## src/rtl/aes_pkg.sv

```systemverilog
// Shared constants, FSM state type and FIPS-197 reference round keys
// for the AES-128 round-key store.
package aes_pkg;

    localparam int unsigned NR     = 10;
    localparam int unsigned KW     = 128;
    localparam int unsigned RIDX_W = 4;

    localparam logic [RIDX_W-1:0] RIDX_MAX = RIDX_W'(NR);

    typedef enum logic [1:0] {
        IDLE   = 2'd0,
        FILL   = 2'd1,
        FULL   = 2'd2,
        LOCKED = 2'd3
    } rks_state_e;

    // Expanded schedule of cipher key 2b7e1516_28aed2a6_abf71588_09cf4f3c
    localparam logic [KW-1:0] FIPS_RK [NR+1] = '{
        128'h2b7e1516_28aed2a6_abf71588_09cf4f3c,
        128'ha0fafe17_88542cb1_23a33939_2a6c7605,
        128'hf2c295f2_7a96b943_5935807a_7359f67f,
        128'h3d80477d_4716fe3e_1e237e44_6d7a883b,
        128'hef44a541_a8525b7f_b671253b_db0bad00,
        128'hd4d1c6f8_7c839d87_caf2b8bc_11f915bc,
        128'h6d88a37a_110b3efd_dbf98641_ca0093fd,
        128'h4e54f70e_5f5fc9f3_84a64fb2_4ea6dc4f,
        128'head27321_b58dbad2_312bf560_7f8d292f,
        128'hac7766f3_19fadc21_28d12941_575c006e,
        128'hd014f9a8_c9ee2589_e13f0cc8_b6630ca6
    };

endpackage

```

## src/rtl/aes_round_key_store_if.sv

```systemverilog
// Key-load, write, lock and read signals between the key-expansion
// pipeline / round unit (master) and the round-key store (slave).
interface aes_round_key_store_if;
    import aes_pkg::*;

    logic              key_load;
    logic              rk_valid;
    logic [RIDX_W-1:0] rk_round;
    logic [KW-1:0]     rk_data;
    logic              rk_ready;
    logic              lock;
    logic              keys_ready;
    logic              rd_en;
    logic [RIDX_W-1:0] rd_round;
    logic [KW-1:0]     rd_data;
    logic              rd_valid;
    logic              load_rej;
    logic              err_range;
    logic              err_dup;

    modport master (
        output key_load, rk_valid, rk_round, rk_data, lock, rd_en, rd_round,
        input  rk_ready, keys_ready, rd_data, rd_valid, load_rej, err_range, err_dup
    );

    modport slave (
        input  key_load, rk_valid, rk_round, rk_data, lock, rd_en, rd_round,
        output rk_ready, keys_ready, rd_data, rd_valid, load_rej, err_range, err_dup
    );

endinterface

```

## src/rtl/aes_rk_bank.sv

```systemverilog
// (NR+1) x KW round-key register array: one write port, one registered
// read port. Storage is not reset; only the read register is.
module aes_rk_bank
    import aes_pkg::*;
(
    input  logic              clk,
    input  logic              rst,
    input  logic              we,
    input  logic [RIDX_W-1:0] waddr,
    input  logic [KW-1:0]     wdata,
    input  logic              re,
    input  logic [RIDX_W-1:0] raddr,
    output logic [KW-1:0]     rdata
);

    logic [KW-1:0] mem [NR+1];

    // Callers only assert we/re with an address in 0..NR.
    always_ff @(posedge clk) begin
        if (we) begin
            mem[waddr] <= wdata;
        end
    end

    always_ff @(posedge clk or posedge rst) begin
        if (rst) begin
            rdata <= '0;
        end else if (re) begin
            rdata <= mem[raddr];
        end
    end

endmodule

```

## src/rtl/aes_round_key_store.sv

```systemverilog
// Collects the NR+1 AES round keys into a local bank and serves them by
// round index; the bank is locked while the round unit has a block in flight.
module aes_round_key_store
    import aes_pkg::*;
(
    input  logic                        clk,
    input  logic                        rst,
    aes_round_key_store_if.slave        bus
);

    rks_state_e  state, state_nxt;
    logic [NR:0] mask, mask_nxt;
    logic [NR:0] wr_sel;
    logic        wr_req, wr_range, wr_ok, wr_dup;
    logic        rd_range, rd_ok;

    assign bus.rk_ready   = (state == FILL);
    assign bus.keys_ready = (state == FULL) || (state == LOCKED);

    // key_load takes priority over a same-cycle write, which is dropped.
    assign wr_req   = bus.rk_valid && (state == FILL) && !bus.key_load;
    assign wr_range = wr_req && (bus.rk_round > RIDX_MAX);
    assign wr_ok    = wr_req && !wr_range;

    assign rd_range = bus.rd_en && (bus.rd_round > RIDX_MAX);
    assign rd_ok    = bus.rd_en && bus.keys_ready && !rd_range;

    always_comb begin
        wr_sel = '0;
        for (int unsigned i = 0; i <= NR; i++) begin
            if (wr_ok && (bus.rk_round == RIDX_W'(i))) begin
                wr_sel[i] = 1'b1;
            end
        end
    end

    assign wr_dup = |(wr_sel & mask);

    always_comb begin
        state_nxt = state;
        mask_nxt  = mask;
        unique case (state)
            IDLE: begin
                if (bus.key_load) begin
                    state_nxt = FILL;
                    mask_nxt  = '0;
                end
            end
            FILL: begin
                if (bus.key_load) begin
                    mask_nxt = '0;
                end else begin
                    if (mask == '1) begin
                        state_nxt = FULL;
                    end
                    mask_nxt = mask | wr_sel;
                end
            end
            FULL: begin
                if (bus.lock) begin
                    state_nxt = LOCKED;
                end else if (bus.key_load) begin
                    state_nxt = FILL;
                    mask_nxt  = '0;
                end
            end
            LOCKED: begin
                if (!bus.lock) begin
                    state_nxt = FULL;
                end
            end
            default: begin
                state_nxt = IDLE;
                mask_nxt  = '0;
            end
        endcase
    end

    always_ff @(posedge clk or posedge rst) begin
        if (rst) begin
            state         <= IDLE;
            mask          <= '0;
            bus.rd_valid  <= 1'b0;
            bus.load_rej  <= 1'b0;
            bus.err_range <= 1'b0;
            bus.err_dup   <= 1'b0;
        end else begin
            state         <= state_nxt;
            mask          <= mask_nxt;
            bus.rd_valid  <= rd_ok;
            bus.load_rej  <= bus.key_load && (state == LOCKED);
            bus.err_range <= wr_range || rd_range;
            bus.err_dup   <= wr_dup;
        end
    end

    aes_rk_bank u_bank (
        .clk   (clk),
        .rst   (rst),
        .we    (wr_ok),
        .waddr (bus.rk_round),
        .wdata (bus.rk_data),
        .re    (rd_ok),
        .raddr (bus.rd_round),
        .rdata (bus.rd_data)
    );

endmodule
```

## src/flat_wrapper.sv

```systemverilog
// flat-port wrapper written by rule: the top's interface ports become plain ports
module aes_round_key_store_flat import aes_pkg::*;
  (clk, rst, bus_key_load, bus_rk_valid, bus_rk_round, bus_rk_data, bus_lock, bus_rd_en, bus_rd_round, bus_rk_ready, bus_keys_ready, bus_rd_data, bus_rd_valid, bus_load_rej, bus_err_range, bus_err_dup);
  aes_round_key_store_if bus_i ();
  input  logic clk;
  input  logic rst;
  input wire logic [$bits(bus_i.key_load)-1:0] bus_key_load;
  input wire logic [$bits(bus_i.rk_valid)-1:0] bus_rk_valid;
  input wire logic [$bits(bus_i.rk_round)-1:0] bus_rk_round;
  input wire logic [$bits(bus_i.rk_data)-1:0] bus_rk_data;
  input wire logic [$bits(bus_i.lock)-1:0] bus_lock;
  input wire logic [$bits(bus_i.rd_en)-1:0] bus_rd_en;
  input wire logic [$bits(bus_i.rd_round)-1:0] bus_rd_round;
  output wire logic [$bits(bus_i.rk_ready)-1:0] bus_rk_ready;
  output wire logic [$bits(bus_i.keys_ready)-1:0] bus_keys_ready;
  output wire logic [$bits(bus_i.rd_data)-1:0] bus_rd_data;
  output wire logic [$bits(bus_i.rd_valid)-1:0] bus_rd_valid;
  output wire logic [$bits(bus_i.load_rej)-1:0] bus_load_rej;
  output wire logic [$bits(bus_i.err_range)-1:0] bus_err_range;
  output wire logic [$bits(bus_i.err_dup)-1:0] bus_err_dup;
  assign bus_i.key_load = bus_key_load;
  assign bus_i.rk_valid = bus_rk_valid;
  assign bus_i.rk_round = bus_rk_round;
  assign bus_i.rk_data = bus_rk_data;
  assign bus_i.lock = bus_lock;
  assign bus_i.rd_en = bus_rd_en;
  assign bus_i.rd_round = bus_rd_round;
  assign bus_rk_ready = bus_i.rk_ready;
  assign bus_keys_ready = bus_i.keys_ready;
  assign bus_rd_data = bus_i.rd_data;
  assign bus_rd_valid = bus_i.rd_valid;
  assign bus_load_rej = bus_i.load_rej;
  assign bus_err_range = bus_i.err_range;
  assign bus_err_dup = bus_i.err_dup;
  aes_round_key_store u_core (.clk(clk), .rst(rst), .bus(bus_i));
endmodule
```

## config.mk

```make
export PLATFORM = ihp-sg13g2
export DESIGN_NAME = aes_round_key_store_flat
export DESIGN_NICKNAME = d
export VERILOG_FILES = /design/src/rtl/aes_pkg.sv /design/src/rtl/aes_round_key_store_if.sv /design/src/rtl/aes_rk_bank.sv /design/src/rtl/aes_round_key_store.sv /design/src/flat_wrapper.sv
export SDC_FILE = /design/constraint.sdc
export NUM_CORES = 2
export LEC_CHECK = 0
export BUFFER_PORTS_ARGS = -buffer_cell sg13g2_buf_2
export CORE_MARGIN = 20
export CORE_UTILIZATION = 55
export CTS_BUF_LIST = sg13g2_buf_8
export CTS_CLUSTER_SIZE = 5
export DETAILED_ROUTE_END_ITERATION = 10
export GPL_TIMING_DRIVEN = 0
export PLACE_DENSITY = 0.72
export SLEW_MARGIN = 0
export SYNTH_ARGS = -nofsm -noshare
export SYNTH_HDL_FRONTEND = slang
export SYNTH_SLANG_ARGS = --single-unit
```

## constraint.sdc

```tcl
create_clock -name clk -period 4.19 [get_ports clk]
set_clock_uncertainty 0.05 [all_clocks]
set_input_delay 0.2095 -clock clk [delete_from_list [all_inputs] [get_ports clk]]
set_output_delay 0.2095 -clock clk [all_outputs]
set_load 0.05 [all_outputs]
```

==> impl_metrics.toml <==
[logic_synthesis]
syn-cell-area_sq_um = 131000
ys_seq_area_frac = 0.582
yosysUniqueCellTypes = 31
yosysWarnings = 1
syn-mean-instance-area_sq_um = 25.0
synth_area_leaders = "dfrbpq_1 (58%), mux2_1 (21%), mux4_1 (5.1%), o21ai_1 (2.1%), nand2b_1 (1.9%)"
synth_top_area_cell = "dfrbpq_1"
yosys.area.top_type_share = 0.582
yosysMostFrequentCell = "dfrbpq_1"
synth_ff_type = "dfrbpq_1"
synth_seq_cells = 1553
ys_top_cells_by_count = "dfrbpq_1 (1553), mux2_1 (1508), o21ai_1 (302), nand2b_1 (277), nand2_1 (246)"
synthCells = 5226

[floorplan]
die_h_microns = 528
nWellTaps = 0
initial_core_util = 0.555
num_io_pins = 276
dieArea_sq_um = 278000
rows = 128
die_w_microns = 528
core_sq_um = 236000

[timing]
min_period_ps = 2530
finalHoldViolations = 0
fin_hold_ws_ps = 144
setup_ws_ps = 1660
timing.fmax_mhz = 396
setup_viol = 0
period_share = 0.603
fin_tns_setup_ps = 0
slew_violations = 0
relSlewSlack = 0.616
rsz0062_at_grt = "false"
worstMarginPinSlew_ps = 964
drv_fanout = 2

[pwr]
clkPwrFrac = 0.289
seq_power_share = 0.616
p_comb_frac = 0.095
leakagePower_nw = 6030
p_sw_w = 0.00688
intPower_w = 0.0327
ir_drop_uv = 5180
power_density_nw_per_um2 = 249
sw_frac_of_total = 0.174

[final_layout]
layout-drive-gt1-share = 0.132
fin_area_sq_um = 159000
fin_nets = 8066
syn2layout_area_growth_pct = 21.3

[place]
dp_slack_ps = 1220
gp_congestion = 0.504
io_buffer_count = 267
postPlaceCellArea_sq_um = 147000
dpl.hpwl_microns = 250000

[outcome]
status = "complete, but fails checks"
violations = "max-fanout violations"

[drt]
first_iter_violations = 2664
wl_per_cell_microns = 40.9
routed_wl_microns = 325000
routed-via-count = 48600
dr.pass1.iters = 5
viasPerCell = 6.12
drc = 0
antenna_left = 0

[critical_path]
worstSetupStartpoint = "u_core.state[1]"
worstSetupEndpointType = "flop"
timing_worst_setup_path_type = "reg2reg"
cp_slowest_cell = "buf_1"
crit_fanout = 8
critical_path.cell_chain = "buf_4 -> inv_4 -> nand4_1 -> buf_2 -> buf_8 -> buf_1 -> nor4_2 -> buf_8 -> buf_8 -> buf_1 -> buf_8 -> buf_1 -> mux2_1"
crit_top_cell = "buf_8"
r2r_cells = 13
r2r-end = "u_core.u_bank.mem[9][122]"
rrSetupSlack_ps = 1660
startpoint_type = "flop"
reg2reg_from = "u_core.state[1]"
critPathMaxStageDelay_ps = 350
crit_required_ps = 4510
arrival_ps = 2850

[hold_path]
hold_path.startpoint = "bus_rd_en"
min_to = "u_core.bus.err_range"
min_path_cells = 3
hp-class = "in2reg"

[global_route]
grt_max_degree = 17
grt_pass1_wl_microns = 453000
grt_usage = 0.146
grt_pass1_vias = 51100
gr-total-overflow = 0
antenna_found_initial = 6

[clock_network]
cts_tree = "built"
clock_path_buffers = 4
insertion_delay_ps = 500
cts_made_buffers = 392
cts_root_buf = "buf_8"
cts-resized-gates = 0
htreeDepth = 6
clkTransAtPathRegs_ps = 30
cts.sinks = 1553

[run]
drv_cap = 0
layer usage:
metal / vias up / global-route usage / wire length, microns
Metal1: 24200 / - / -
Metal2: 23200 / 0.322 / 156000
Metal3: 1136 / 0.260 / 158000
Metal4: 40 / 0.00566 / 10300
Metal5: - / 0.000903 / 910
flip-flops by register name, indices dropped and copies added (netlist names):
| register | cells |
|---|---|
| u_core.mask | 11 |
| u_core.u_bank.mem | 1408 |
| u_core.state | 2 |
| u_core.bus.err_range | 1 |
| u_core.u_bank.rdata | 128 |
| u_core.bus.err_dup | 1 |
| u_core.bus.load_rej | 1 |
| u_core.bus.rd_valid | 1 |
kinds of logic (layout without fill, tap and decap cells):
group | count (synthesis) | in the layout | synth area share
other | 1 | 1418 | 0.0000555
AOI/OAI and AO/OA | 661 | 661 | 0.0505
buffers and inverters | 542 | 1841 | 0.0575
DFF | 1553 | 1553 | 0.582
muxes | 1684 | 1684 | 0.260
and+or+nand+nor | 785 | 785 | 0.0501
worst max-delay path by stage:
stage	to	slack, ps	cells after the start
final	u_core.u_bank.mem[9][122]	1660	13
after global placement	u_core.u_bank.rdata[58]	-820	2
after detailed placement	u_core.u_bank.rdata[16]	1220	10
after floorplan	u_core.bus.err_dup	1250	1
after global routing	u_core.u_bank.mem[9][126]	1540	13
after CTS	u_core.u_bank.rdata[69]	1670	10
metrics by stage:
| step | power, W | util | cells |
|---|---|---|---|
| 2_1_floorplan | 0.0270 | - | 6633 |
| 3_3_place_gp | 0.0278 | 0.609 | 6900 |
| 3_5_place_dp | 0.0281 | 0.624 | 7400 |
| 4_1_cts | 0.0394 | 0.673 | 7932 |
| 5_1_grt | 0.0406 | 0.673 | 7933 |
| 6_report | 0.0396 | 0.673 | 7942 |
cell usage in the layout (no fill, tap or decap), types with 3 or more instances in the layout:
cell type	count
nor3_1	3
nor2_1	122
dlygate4sd3_1	130
nand3_1	64
buf_4	96
nor3_2	5
buf_2	410
antennanp	10
nor2b_1	53
nand2b_1	277
buf_16	30
a21o_1	20
nand2_2	4
nand2_1	246
buf_1	670
buf_8	492
dfrbpq_1	1553
inv_1	9
nand4_1	4
mux4_1	176
nor4_2	3
a22oi_1	3
mux2_1	1508
o21ai_1	302
a21oi_1	238
a221oi_1	98
tiehi	1408
critical path: cells and delay by family, from the launching register on:
family	cells	cell delay [ps]
mux	1	250
simple gates	2	290
flops	1	180
buf+inv	10	1630
cell type report:
| type | count | area, sq um |
|---|---|---|
| repair buffers | 897 | 8170 |
| diodes | 10 | 54.4 |
| tie cells | 1408 | 10200 |
| flip-flops and latches | 1553 | 76100 |
| fillers | 10200 | 77000 |
| plain buffers | 530 | 7430 |
| clock inverters | 1 | 7.26 |
| multi-input cells | 3130 | 47200 |
| clock buffers | 401 | 9460 |
| inverters | 12 | 85.3 |
power by group through the flow:
stage          Clock (W)  Sequential [W]  Combinational, W
3_5_place_dp           0          0.0245           0.00359
3_3_place_gp           0          0.0244           0.00337
5_1_grt           0.0120          0.0245           0.00404
2_1_floorplan          0          0.0242           0.00277
6_report          0.0115          0.0244           0.00376
4_1_cts           0.0114          0.0244           0.00370
what timing repair did:
action,CTS,global route
setup buffers,0,0
hold buffers,130,0
hold endpoints to repair,390,0
(Power assumes the default switching activity.)
